File: src/rtl/ps2_event_arbiter.sv
// Merges keyboard and mouse PS2 event toggles into one CPU-visible event register.
// A round-robin arbiter picks each event, and the CPU frees it by reading POP (addr 4).

// Small FIFO. A push into a full FIFO is accepted when a pop happens in the same cycle.
module ps2_evt_fifo #(
  parameter int W     = 8,
  parameter int DEPTH = 4
) (
  input  logic         clk_25,
  input  logic         rst,
  input  logic         push,
  input  logic [W-1:0] push_word,
  input  logic         pop,
  output logic [W-1:0] head,
  output logic         nonempty,
  output logic         full
);
  localparam int AW = $clog2(DEPTH);

  logic [W-1:0] mem [DEPTH];
  logic [AW:0]  wr_ptr;
  logic [AW:0]  rd_ptr;
  logic         do_push;
  logic         do_pop;

  assign nonempty = (wr_ptr != rd_ptr);
  assign full     = (wr_ptr[AW] != rd_ptr[AW]) && (wr_ptr[AW-1:0] == rd_ptr[AW-1:0]);
  assign do_pop   = pop && nonempty;
  assign do_push  = push && (!full || do_pop);
  assign head     = mem[rd_ptr[AW-1:0]];

  always_ff @(posedge clk_25) begin
    if (rst) begin
      wr_ptr <= '0;
      rd_ptr <= '0;
    end else begin
      if (do_push) wr_ptr <= wr_ptr + 1'b1;
      if (do_pop)  rd_ptr <= rd_ptr + 1'b1;
    end
  end

  always_ff @(posedge clk_25) begin
    if (do_push) mem[wr_ptr[AW-1:0]] <= push_word;
  end
endmodule

module ps2_event_arbiter #(
  parameter int KBD_DEPTH   = 4,
  parameter int MSE_DEPTH   = 4,
  parameter int SYNC_STAGES = 2
) (
  input  logic        clk_25,
  input  logic        rst,
  input  logic        kbd_tgl,
  input  logic [18:0] kbd_word,
  input  logic        mse_tgl,
  input  logic [22:0] mse_word,
  input  logic        cpu_rd,
  input  logic [2:0]  cpu_addr,
  output logic [7:0]  cpu_rdata,
  output logic        irq
);
  typedef enum logic [1:0] {IDLE, PRESENT, POPPING} state_t;

  state_t                 state_q, state_d;
  logic [SYNC_STAGES-1:0] kbd_sync, mse_sync;
  logic                   kbd_prev, mse_prev;
  logic                   kbd_edge, mse_edge;
  logic [18:0]            kbd_head;
  logic [22:0]            mse_head;
  logic                   kbd_ne, mse_ne, kbd_full, mse_full;
  logic                   kbd_pop, mse_pop;
  logic                   load, grant_mse, release_cur;
  logic                   cur_valid, cur_src, rr_last;
  logic [22:0]            cur_data;
  logic                   kbd_lost, mse_lost;
  logic [7:0]             stat;

  always_ff @(posedge clk_25) begin
    if (rst) begin
      kbd_sync <= '0;
      mse_sync <= '0;
      kbd_prev <= 1'b0;
      mse_prev <= 1'b0;
    end else begin
      kbd_sync <= {kbd_sync[SYNC_STAGES-2:0], kbd_tgl};
      mse_sync <= {mse_sync[SYNC_STAGES-2:0], mse_tgl};
      kbd_prev <= kbd_sync[SYNC_STAGES-1];
      mse_prev <= mse_sync[SYNC_STAGES-1];
    end
  end

  // The source holds the word stable until its next toggle, so it is sampled directly.
  assign kbd_edge = kbd_sync[SYNC_STAGES-1] ^ kbd_prev;
  assign mse_edge = mse_sync[SYNC_STAGES-1] ^ mse_prev;

  ps2_evt_fifo #(.W(19), .DEPTH(KBD_DEPTH)) u_kbd_fifo (
    .clk_25(clk_25), .rst(rst), .push(kbd_edge), .push_word(kbd_word),
    .pop(kbd_pop), .head(kbd_head), .nonempty(kbd_ne), .full(kbd_full)
  );

  ps2_evt_fifo #(.W(23), .DEPTH(MSE_DEPTH)) u_mse_fifo (
    .clk_25(clk_25), .rst(rst), .push(mse_edge), .push_word(mse_word),
    .pop(mse_pop), .head(mse_head), .nonempty(mse_ne), .full(mse_full)
  );

  always_comb begin
    state_d     = state_q;
    load        = 1'b0;
    grant_mse   = 1'b0;
    release_cur = 1'b0;
    kbd_pop     = 1'b0;
    mse_pop     = 1'b0;
    case (state_q)
      IDLE: begin
        if (!cpu_rd && (kbd_ne || mse_ne)) begin
          load      = 1'b1;
          grant_mse = mse_ne && !(kbd_ne && rr_last);
          kbd_pop   = !grant_mse;
          mse_pop   = grant_mse;
          state_d   = PRESENT;
        end
      end
      PRESENT: begin
        if (cpu_rd && cpu_addr == 3'd4) state_d = POPPING;
      end
      POPPING: begin
        if (!cpu_rd) begin
          release_cur = 1'b1;
          state_d     = IDLE;
        end
      end
      default: state_d = IDLE;
    endcase
  end

  always_ff @(posedge clk_25) begin
    if (rst) begin
      state_q   <= IDLE;
      cur_valid <= 1'b0;
      cur_src   <= 1'b0;
      cur_data  <= '0;
      rr_last   <= 1'b1;
      kbd_lost  <= 1'b0;
      mse_lost  <= 1'b0;
    end else begin
      state_q <= state_d;
      if (load) begin
        cur_valid <= 1'b1;
        cur_src   <= grant_mse;
        cur_data  <= grant_mse ? mse_head : {4'b0000, kbd_head};
        rr_last   <= grant_mse;
      end else if (release_cur) begin
        cur_valid <= 1'b0;
        cur_src   <= 1'b0;
      end
      // A drop in the same cycle as the POP release keeps the flag set.
      kbd_lost <= (kbd_edge && kbd_full && !kbd_pop) || (kbd_lost && !release_cur);
      mse_lost <= (mse_edge && mse_full && !mse_pop) || (mse_lost && !release_cur);
    end
  end

  assign irq  = cur_valid;
  assign stat = {cur_valid, cur_src, kbd_lost, mse_lost, kbd_ne, mse_ne, 2'b00};

  always_comb begin
    cpu_rdata = 8'h00;
    case (cpu_addr)
      3'd0, 3'd4: cpu_rdata = stat;
      3'd1: if (cur_valid) cpu_rdata = cur_data[7:0];
      3'd2: if (cur_valid) cpu_rdata = cur_src ? cur_data[16:9] : cur_data[15:8];
      3'd3: if (cur_valid) cpu_rdata = cur_src ? {cur_data[22:18], 1'b0, cur_data[17], cur_data[8]}
                                               : {5'b00000, cur_data[18:16]};
      default: cpu_rdata = 8'h00;
    endcase
  end
endmodule
File: config.mk
export PLATFORM = ihp-sg13g2
export DESIGN_NAME = ps2_event_arbiter
export DESIGN_NICKNAME = d
export VERILOG_FILES = /design/src/rtl/ps2_event_arbiter.sv
export SDC_FILE = /design/constraint.sdc
export NUM_CORES = 1
export LEC_CHECK = 0
export BUFFER_PORTS_ARGS = -buffer_cell sg13g2_buf_2
export CORE_MARGIN = 22
export CORE_UTILIZATION = 65
export DETAILED_ROUTE_END_ITERATION = 6
export PLACE_DENSITY = 0.95
export REMOVE_ABC_BUFFERS = 1
export SYNTH_ARGS = -nofsm -noshare
export SYNTH_HDL_FRONTEND = slang
export SYNTH_SLANG_ARGS = --single-unit
export TNS_END_PERCENT = 20
File: constraint.sdc
create_clock -name clk_25 -period 4.7 [get_ports clk_25]
set_input_delay 0.47 -clock clk_25 [delete_from_list [all_inputs] [get_ports clk_25]]
set_output_delay 0.47 -clock clk_25 [all_outputs]
set_load 0.01 [all_outputs]
### Word level (Yosys, flattened, before mapping)

Memories as Yosys holds them, arrays and structs flattened. A register that Yosys moved wholly into a read port is not among the register bits.
Cells that the tools add are included.

* add/sub/neg operators: 4
* multipliers: 0
* divide/modulo/power cells: 0
* $lt $le $gt $ge: 0
* eq/ne operators: 15
* shift operators: 0
* multiplexer cells: 30
* bitwise logic cells: 2
* reductions and logical operators: 34

Operators by type and width (number)
* 8-bit two-way mux: 5
* 8-bit case mux with 4 select lines: 1
* 23-bit two-way mux: 1
* 1-bit logical AND: 16
* 1-bit two-way mux: 15
* 2-bit two-way mux: 7
* 3-bit by 1-bit adder with 3-bit output, second input constant: 4
* 1-bit logical NOT: 8
* 3-bit by 2-bit equality test with 1-bit output, second input constant: 2
* 2-bit inequality test, second input constant: 3
* 3-bit inequality test: 2
* 2-bit case mux with 3 select lines: 1
* 1-bit logical OR: 5
* 2-bit equality test: 2
* 3-bit by 1-bit equality test with 1-bit output, second input constant: 1
* 3-bit equality test, second input constant: 1
* 3-bit logical NOT: 1
* 3-bit AND reduction: 1
* 2-bit by 1-bit equality test with 1-bit output, second input constant: 1
* 2-bit equality test, second input constant: 1
* 2-bit logical NOT: 1
* 1-bit inequality test: 2
* 2-bit nonzero test: 1
* 2-bit OR reduction: 1
* 1-bit XOR: 2

* bits in registers: 48
* bits in latches: 0
* RAM bits: 168
* bits in read-only memories: 0
* bits of input ports: 50
* output and inout bits: 9
* memories: 2

Memories
* u_mse_fifo.mem: words 4, width 23, read ports 1, clocked after memory_dff 1, write ports 1, RTL line 20 `logic [W-1:0] mem [DEPTH];`
* u_kbd_fifo.mem: words 4, width 19, read ports 1, clocked after memory_dff 1, write ports 1, RTL line 20

### Depth between registers and ports, before layout

Gate-level depths: netlist (run 1).

* word-level depth: 12
* mapped depth: 9
* depth with buffers taken out: 5

### By module

A second synthesis (run 1) with hierarchy kept.

* cells, all modules: 749
* area, all modules: 18903.9 µm²

Modules (own cells, without submodules)
* ps2_evt_fifo at u_mse_fifo: instances 1, cells an instance 269, area an instance 8144.8 µm², sequential area each 4898.9 µm²
* ps2_evt_fifo at u_kbd_fifo: instances 1, cells an instance 229, area an instance 6896.5 µm², sequential area each 4115.1 µm²
* ps2_event_arbiter: instances 1, cells an instance 251, area an instance 3862.6 µm², sequential area each 1763.6 µm²

### Worst setup path before layout (run 1)

Ideal clock, no wire load.

* kind: input to register
* from: input cpu_rd
* to: memory u_mse_fifo.mem[0][10]
* arrival time: 1.615 ns
* data required time: 4.578 ns
* path slack: 2.964 ns
* stages: 7
* cells stage by stage: nor3_2 -> nand4_1 -> and3_1 -> buf_4 -> nor4_2 -> buf_8 -> mux2_1

* cells in the longest elaborated chain, start to end: 9

Ends and longest elaborated chain
* from (decl): RTL line 58 `input logic cpu_rd,`
* 1-bit logical NOT
* 1-bit logical AND: RTL line 116 `if (!cpu_rd && (kbd_ne || mse_ne)) begin`
* 1-bit two-way mux: RTL line 116
* 1-bit two-way mux: RTL line 114 `case (state_q)`
* 1-bit logical AND: RTL line 28 `assign do_pop = pop && nonempty;`
* 1-bit logical OR: RTL line 29 `assign do_push = push && (!full || do_pop);`
* 1-bit logical AND: RTL line 29
* 1-bit two-way mux: RTL line 43 `if (do_push) mem[wr_ptr[AW-1:0]] <= push_word;`
* 1-bit two-way mux (not written as such): RTL line 43
* to (decl): RTL line 20

No other way between the ends.

### Worst setup path in the final report (run 1)

* from: register u_mse_fifo.wr_ptr[1]
* to: register cur_data[11]

* cells in the longest elaborated chain, start to end: 6
* elaborated cells between the ends (all ways): 9

Ends and longest elaborated chain
* from (decl): RTL line 21 `logic [AW:0] wr_ptr;`
* from (signal assigned): RTL line 37 `if (do_push) wr_ptr <= wr_ptr + 1'b1;`
* 3-bit inequality test *: RTL line 26 `assign nonempty = (wr_ptr != rd_ptr);`
* 1-bit logical OR: RTL line 116
* 1-bit logical AND: RTL line 116
* 1-bit two-way mux: RTL line 116
* 1-bit two-way mux: RTL line 114
* 23-bit two-way mux: RTL line 151 `cur_data <= grant_mse ? mse_head : {4'b0000, kbd_head};`
* to (signal assigned): RTL line 151
* to (decl): RTL line 75 `logic [22:0] cur_data;`

Every way passes the cells marked *; elsewhere a longest branch is shown, timed or not.
A chain may end at the register's enable or synchronous reset.

==> Flow_metrics.wiki, run 1 <==
{| class="wikitable"
! Metric !! Value
|-
| Area growth from synthesis to layout || 17.9%
|-
| Count of mapped cells out of synthesis || approximately 750
|-
| Port buffer count || 58
|-
| CP max stage cell || o21ai_1
|-
| Total number of cells along the worst setup path || 8
|-
| Most used cells in the layout excluding fill and tap cells || dfrbpq_1, tiehi, mux2_1
|-
| Number of slew-limit violations in the final report || 0
|-
| Number of warnings issued by yosys || 1
|-
| Vert. Die Dim || ~210 µm
|-
| Clock period minus worst slack || about 2.1 ns
|-
| Via density per instance || 6.20
|-
| Psw || ~1.0 mW
|-
| Number of endpoints with negative hold slack in the final report || 0
|-
| Detail-routed net length per standard cell || 30.4 µm
|-
| Largest fanout on the critical path || 7
|-
| Critical path cell sequence || xnor2_1, nand3_1, o21ai_1, buf_1, buf_1, buf_1, a221oi_1, nor3_1
|-
| Proportion of power drawn by combinational gates || 14.3%
|-
| Final hold slack || 0.262 ns
|-
| Proportion of synthesized chip area in sequential cells || between 50% and 60%
|-
| Sum of negative setup slack || 0 ns
|-
| Global-route congestion overflow total || 0
|-
| Worst Tran Pin Value || about 0.65 ns
|-
| Final antenna diode count || 0
|-
| CTS HTree Levels || 2
|-
| Setup clock skew after layout || 0.00593 ns
|-
| Share of the core filled with cells in the final layout || approximately four fifths
|-
| Final RePlAce weighted congestion || 0.486
|-
| Vias in the first global route || 7087
|-
| Setup repair after global routing missed its margin || no
|-
| Number of placed cells counting well taps || 1026
|-
| Final setup slack of the worst path || 2.58 ns
|-
| Origin of the worst setup path || u_mse_fifo.wr_ptr[1]$_SDFFE_PP0P_
|-
| Count of distinct cell types in the synthesized netlist || 30
|-
| Dominant cell type by area after synthesis || dfrbpq_1
|-
| Hold-fix buffers at CTS || 0
|-
| First-pass iteration count of the detailed router || 5
|-
| Cells resized by post-CTS repair || 0
|-
| Number of remaining DRC errors || 0
|-
| Number of antenna violations at the first check in global routing || 0
|-
| Pins over their fanout limit || 0
|-
| Max-capacitance violation count || 0
|-
| Fraction of final layout cells sized beyond drive strength 1 || a little under a tenth
|-
| Depth of the worst register-to-register path || 8
|-
| Headroom to the max-slew limit || about 74%
|-
| Worst setup path category || reg2reg
|-
| Clock tree from TritonCTS || built
|-
| Starting DRT DRC Count || 340
|-
| Critical Path Max Stage Delay || roughly 0.40 ns
|-
| Cell Int Power || 4.39 mW
|-
| Cell Pwr Density || 246 nW/µm²
|-
| Worst-skew pair later-pin latency || ~0.30 ns
|-
| Largest cells by area after synthesis || dfrbpq_1, mux2_1, mux4_1
|-
| Status || finished, final reports clean
|-
| Placement Rows || 44
|-
| Root buf cell || buf_8
|-
| Flip-flop and latch count after synthesis || 220
|-
| Via count || 6569
|-
| Number of buffers and inverters on the critical path || 3
|-
| Number of nets still failing antenna checks after routing || 0
|-
| Placeable core area || 28100 µm²
|-
| Num ports || around 60
|-
| Timing-limited maximum frequency || 472 MHz
|-
| Largest vdd supply drop || 2170 µV
|-
| Worst reg2reg startpoint || u_mse_fifo.wr_ptr[1]$_SDFFE_PP0P_
|-
| Starting density of the core || 66.4%
|-
| Minimum setup slack after placement || 2.39 ns
|-
| Sink Count || between 200 and 250
|-
| Data required, critical path || a little under 5 ns
|-
| Critical path arrival || around 2.3 ns
|-
| Startpoint kind of the worst setup timing path || flip-flop
|-
| Hold Crit Class || reg2reg
|-
| FF-to-FF setup slack || roughly 2.6 ns
|-
| Maximum clock insertion buffer count || 3
|-
| Net count, final || 1111
|-
| Total standard cell area after synthesis || 18700 µm²
|-
| Setup fix buffers added after clock tree synthesis || 0
|-
| Post-layout total power || 5.41 mW
|-
| Dpl hpwl || 23.4 mm
|-
| Prevailing post-synth register cell || dfrbpq_1
|-
| Wire length of the first global-routing pass || 50.1 mm
|-
| Number of well-tap cells placed || 0
|-
| Final instance area || 22000 µm²
|-
| Total placed instance area || 20600 µm²
|-
| Leakage power of the design || 553 nW
|-
| Final Cycle Share || between 40% and 50%
|-
| Pin count of the biggest net entering global routing || 9
|-
| Element type at the critical path end || flip-flop
|-
| Worst path top cell family by delay || buffers and inverters
|-
| Overall die area || 45500 µm²
|-
| Post-synth top area share || 57.8%
|-
| Die outline width || about 210 µm
|-
| Final setup violation count || 0
|-
| Clock share of power || 26.9%
|-
| Register share of total power || around three fifths
|-
| GR Util All Layers || 9.52%
|-
| R2r endpoint || cur_data[11]$_SDFFE_PP0P_
|-
| Wire length reported by the detailed router || 32.2 mm
|-
| Worst path most repeated cell || buf_1
|-
| Final Non-Filler Cells || ~1100
|-
| Synth Area per Inst || 24.8 µm²
|-
| Critical Path End || cur_data[11]$_SDFFE_PP0P_
|-
| Inserted Clock Buffers || 33
|-
| Net switching share of the total power || roughly a fifth
|-
| Worst-path clk slew || 0.03 ns
|}
## worst register-to-register path: cells and delay by family, from the launching register on
kind                   cells  stage delay [ns]
XOR/XNOR                   1             0.22
AND/OR/NAND/NOR            2             0.46
buffers and inverters      3             0.55
AO/OA/AOI/OAI              2             0.48
flip-flops                 1             0.26
## how the worst min path moves through the flow
stage                                      start                endpoint  slack, ns  cells after the start
after floorplan           kbd_sync[0]$_SDFF_PP0_  kbd_sync[1]$_SDFF_PP0_       0.24                      1
after global placement    mse_sync[0]$_SDFF_PP0_  mse_sync[1]$_SDFF_PP0_       0.25                      1
after detailed placement  mse_sync[0]$_SDFF_PP0_  mse_sync[1]$_SDFF_PP0_       0.26                      1
after CTS                 mse_sync[0]$_SDFF_PP0_  mse_sync[1]$_SDFF_PP0_       0.26                      1
after global routing      mse_sync[0]$_SDFF_PP0_  mse_sync[1]$_SDFF_PP0_       0.27                      1
final                     mse_sync[0]$_SDFF_PP0_  mse_sync[1]$_SDFF_PP0_       0.26                      1
## power groups by stage
| stage | clock network (mW) | logic (mW) | registers, mW |
|---|---|---|---|
| after floorplan | 0 | 0.554 | 3.16 |
| after global placement | 0 | 0.723 | 3.18 |
| after detailed placement | 0 | 0.745 | 3.19 |
| after CTS | 1.46 | 0.762 | 3.18 |
| after global routing | 1.52 | 0.831 | 3.21 |
| final | 1.45 | 0.771 | 3.18 |
## layout make-up
cell class | instances | area (µm²)
Clock buffer | 33 | 1390
Clock inverter | 1 | 10.9
Fill cell | 977 | 6110
Inverter | 7 | 38.1
Multi-Input combinational cell | 465 | 7250
Sequential cell | 220 | 10800
Tie cell | 220 | 1600
Timing Repair Buffer | 114 | 933
## metal layers
metal   wire (µm)  vias up  share of wire, %  GRT usage, %
Metal5          0        -                 0             0
Metal4       1260        0               3.9         0.501
Metal3      13000      178                40          13.8
Metal2      17900     3033                56          25.2
Metal1          -     3358                 -             -
## registers in the layout, summed over array words and instances (netlist names), named ones only
name and cells:
u_kbd_fifo.rd_ptr 3, u_kbd_fifo.wr_ptr 3, rr_last 1, irq 1, u_kbd_fifo.mem 76, state_q 2
u_mse_fifo.rd_ptr 3, mse_lost 1, cur_data 23, mse_prev 1, kbd_lost 1, u_mse_fifo.mem 92
kbd_sync 2, mse_sync 2, u_mse_fifo.wr_ptr 3, kbd_prev 1, cur_src 1
## cell usage after synthesis (6+ instances only)
cell and count:
a21oi_1 22, a221oi_1 20, nand2_1 24, buf_2 14, dfrbpq_1 220, and2_1 27, mux2_1 177, buf_1 38
a22oi_1 9, buf_8 7, o21ai_1 13, nor2b_1 15, a21o_1 8, nand3_1 13, xnor2_1 9, inv_1 7
nand2b_1 6, mux4_1 42, nor3_1 21, nor2_1 34
## cells by family (layout without fill, tap and decap cells)
group | Yosys count | in the layout | synth area share, %
XOR/XNOR | 14 | 14 | 1.09
other | 1 | 220 | 0.0389
multiplexers | 219 | 219 | 25.8
flip-flops | 220 | 220 | 57.8
buffers and inverters | 67 | 155 | 3.33
AND/OR/NAND/NOR | 160 | 160 | 7.66
AO/OA/AOI/OAI | 72 | 72 | 4.33
Note: power is estimated with default switching activity, not from simulation.
==> inputs of run 2 (changes only) <==
- ABC_AREA: default -> 1
- CORE_UTILIZATION: 65 -> 55
- PLACE_DENSITY: 0.95 -> 0.89
- clock period: 4.7 -> 1.9 ns (I/O delays scaled with it)
==> Flow_metrics.wiki, run 2 <==
{| class="wikitable"
! Metric !! Value
|-
| Flip-flop and latch count after synthesis || 220
|-
| Final RePlAce weighted congestion || 0.494
|-
| Fraction of the mapped netlist area in simple logic gates || around 26%
|-
| Dpl hpwl || 31.8 mm
|-
| Starting density of the core || 55.9%
|-
| Worst Tran Pin Value || 0.417 ns
|-
| Count of distinct cell types in the synthesized netlist || 26
|-
| Post-synthesis compound-gate area fraction || 12.7%
|-
| Flip-flop and latch area || 10800 µm²
|-
| Number of nets still failing antenna checks after routing || 0
|-
| Worst reg2reg startpoint || u_kbd_fifo.wr_ptr[0]$_SDFFE_PP0P_
|-
| Headroom to the max-slew limit || 83.4%
|-
| First-pass iteration count of the detailed router || 5
|-
| Synth Area per Inst || between 15 and 20 µm²
|-
| Prevailing post-synth register cell || dfrbpq_1
|-
| Starting DRT DRC Count || 682
|-
| Inserted Clock Buffers || 33
|-
| Final setup violation count || 0
|-
| Layout fillers || 1748
|-
| CTS HTree Levels || 2
|-
| Wire length of the first global-routing pass || 66.1 mm
|-
| Number of remaining DRC errors || 0
|-
| Fraction of final layout cells sized beyond drive strength 1 || roughly 6.3%
|-
| Port buffer count || slightly below 60
|-
| Startpoint kind of the worst setup timing path || flip-flop
|-
| Origin of the worst setup path || u_kbd_fifo.wr_ptr[0]$_SDFFE_PP0P_
|-
| Max-capacitance violation count || 0
|-
| Leakage power of the design || 902 nW
|-
| Vias in the first global route || between 10000 and 15000
|-
| Critical path arrival || 1.95 ns
|-
| Hold Crit Class || in2reg
|-
| Largest fanout on the critical path || 8
|-
| Number of well-tap cells placed || 0
|-
| Clock tree from TritonCTS || built
|-
| Sink Count || 220
|-
| Most frequent standard cell in the layout excluding fill and tap cells || nand2_1
|-
| Num ports || just under 60
|-
| Global-route congestion overflow total || 0
|-
| Number of placed cells counting well taps || 1651
|-
| Number of warnings issued by yosys || 1
|-
| Pin count of the biggest net entering global routing || 9
|-
| Die outline width || 236 µm
|-
| Via density per instance || 6.06
|-
| Overall die area || 55600 µm²
|-
| Vert. Die Dim || 236 µm
|-
| Worst setup path category || reg2reg
|-
| Data required, critical path || 2.07 ns
|-
| Dominant combinational cell family by area after synthesis || simple AND/OR/NAND/NOR gates
|-
| Final Non-Filler Cells || 1687
|-
| Net count, final || 1738
|-
| Detail-routed net length per standard cell || 24.6 µm
|-
| Proportion of synthesized chip area in sequential cells || 53.2%
|-
| Cell with the most instances after synthesis || nand2_1
|-
| Final hold slack || 0.0451 ns
|-
| Area growth from synthesis to layout || 17.9%
|-
| Final antenna diode count || 0
|-
| Element type at the critical path end || flip-flop
|-
| Count of mapped cells out of synthesis || 1326
|-
| Dominant cell type by area after synthesis || dfrbpq_1
|-
| Number of antenna violations at the first check in global routing || 0
|-
| Final Cycle Share || roughly 94%
|-
| Placeable core area || about 36000 µm²
|-
| Metal2 global-route usage || 25.8%
|-
| Top Usage Layer GRT || Metal2
|-
| Grt Metal3 use || 14.6%
|-
| Post-synthesis xor/xnor area fraction || 0.717%
|-
| Via count || 10200
|-
| GR Util All Layers || 9.92%
|-
| Most used cells in the layout excluding fill and tap cells || nand2_1, dfrbpq_1, tiehi
|-
| Flip-flop count of the largest register, all copies and words added || 92
|-
| Ranking of synthesized cells by instance count || nand2_1, dfrbpq_1, a21oi_1
|-
| Maximum clock insertion buffer count || 3
|-
| Root buf cell || buf_8
|-
| Setup clock skew after layout || 0.0100 ns
|-
| Wire length reported by the detailed router || 41.5 mm
|-
| Timing-limited maximum frequency || 562 MHz
|-
| Largest vdd supply drop || 9090 µV
|-
| Status || finished, final reports clean
|-
| Post-synth top area share || 53.2%
|-
| Post-layout total power || between 10 and 15 mW
|-
| Largest cells by area after synthesis || dfrbpq_1, nand2_1, nand4_1
|-
| Clock period minus worst slack || ~1.8 ns
|-
| Worst-path clk slew || 0.03 ns
|-
| Worst-skew pair later-pin latency || 0.30 ns
|-
| Mux contribution to synthesized area || less than 1%
|-
| Cell Pwr Density || 566 nW/µm²
|-
| Number of slew-limit violations in the final report || 0
|-
| Hold-fix buffers at CTS || 0
|-
| Number of endpoints with negative hold slack in the final report || 0
|-
| Total standard cell area after synthesis || 20200 µm²
|-
| Metal4 Use GR || 0.596%
|-
| Placement Rows || 50
|-
| Pins over their fanout limit || 0
|-
| Multi-input combinational cell area || ~8000 µm²
|-
| Setup repair after global routing missed its margin || no
|-
| Hold Path Origin || mse_tgl
|}
run 2: cell count changes after synthesis, sizes merged, moves of 14 or more:
cell	before	now
a221oi	20	2
buf	60	110
nand4	4	126
mux4	42	0
o21ai	13	80
a21oi	22	148
a22oi	9	39
inv	7	70
nand2	24	431
and2	27	1
nor3	23	9
mux2	177	1
run 2: metal layers:
| metal | wire [µm] | share of wire [%] | up-vias |
|---|---|---|---|
| Metal3 | 17200 | 41 | 495 |
| Metal1 | - | - | 5171 |
| Metal2 | 21300 | 51 | 4552 |
| Metal4 | 2970 | 7.2 | 4 |
| Metal5 | 24 | 0.058 | - |
run 2: repair_timing:
item	4_1_cts	5_1_grt
resized for setup	0	2
endpoints found under the setup margin	0	14
setup buffers	0	2
run 2: cell families (layout without fill, tap and decap cells):
group           after synthesis  count (layout)
compound gates              273             273
simple gates                641             641
mux                           1               1
xor+xnor                     10              10
flops                       220             220
other cells                   1             220
buf+inv                     180             322
run 2: final timing paths:
path	depth (start not counted)	to	slack [ns]
worst max-delay path	10	u_mse_fifo.mem[0][7]$_DFFE_PP_	0.12
worst min-delay path	2	mse_sync[0]$_SDFF_PP0_	0.05
worst max register to register	10	u_mse_fifo.mem[0][7]$_DFFE_PP_	0.12
worst min register to register	1	mse_sync[1]$_SDFF_PP0_	0.26
run 2: report_power, final:
group / switching [mW] / internal, mW / total (mW)
Sequential: 0.393 / 7.68 / 8.08
Combinational: 1.17 / 0.666 / 1.84
Clock: 1.28 / 2.33 / 3.61
Total: 2.84 / 10.7 / 13.5
run 2: through the flow:
| step | TNS [ns] | area (µm²) | setup WS [ns] | utilization (%) |
|---|---|---|---|---|
| after CTS | 0 | 23800 | 0.0833 | 65.9 |
| after floorplan | -150.23 | 20700 | -1.09 | - |
| after global placement | 0 | 22400 | 0.244 | 62.0 |
| final | 0 | 23900 | 0.121 | 65.9 |
| after detailed placement | 0 | 22400 | 0.124 | 62.0 |
| after global routing | 0 | 23900 | 0.0110 | 65.9 |
run 2: cell type report:
class,instances,share of cell area [%]
flip-flops and latches,220,45.2
multi-input cells,925,33.5
repair buffers,218,7.23
tie cells,220,6.69
clock buffers,33,5.81
inverters,70,1.60
clock inverters,1,0.0456
run 2: worst max-delay path: stages, from the launching register on:
cell and delay, ns:
dfrbpq_1 0.24, xnor2_1 0.14, nand3_1 0.19, nand2_1 0.11, nand3_1 0.14, nand2_2 0.12, buf_2 0.15, nand3_1 0.23
buf_1 0.21, nand2_1 0.06, nand2_1 0.06
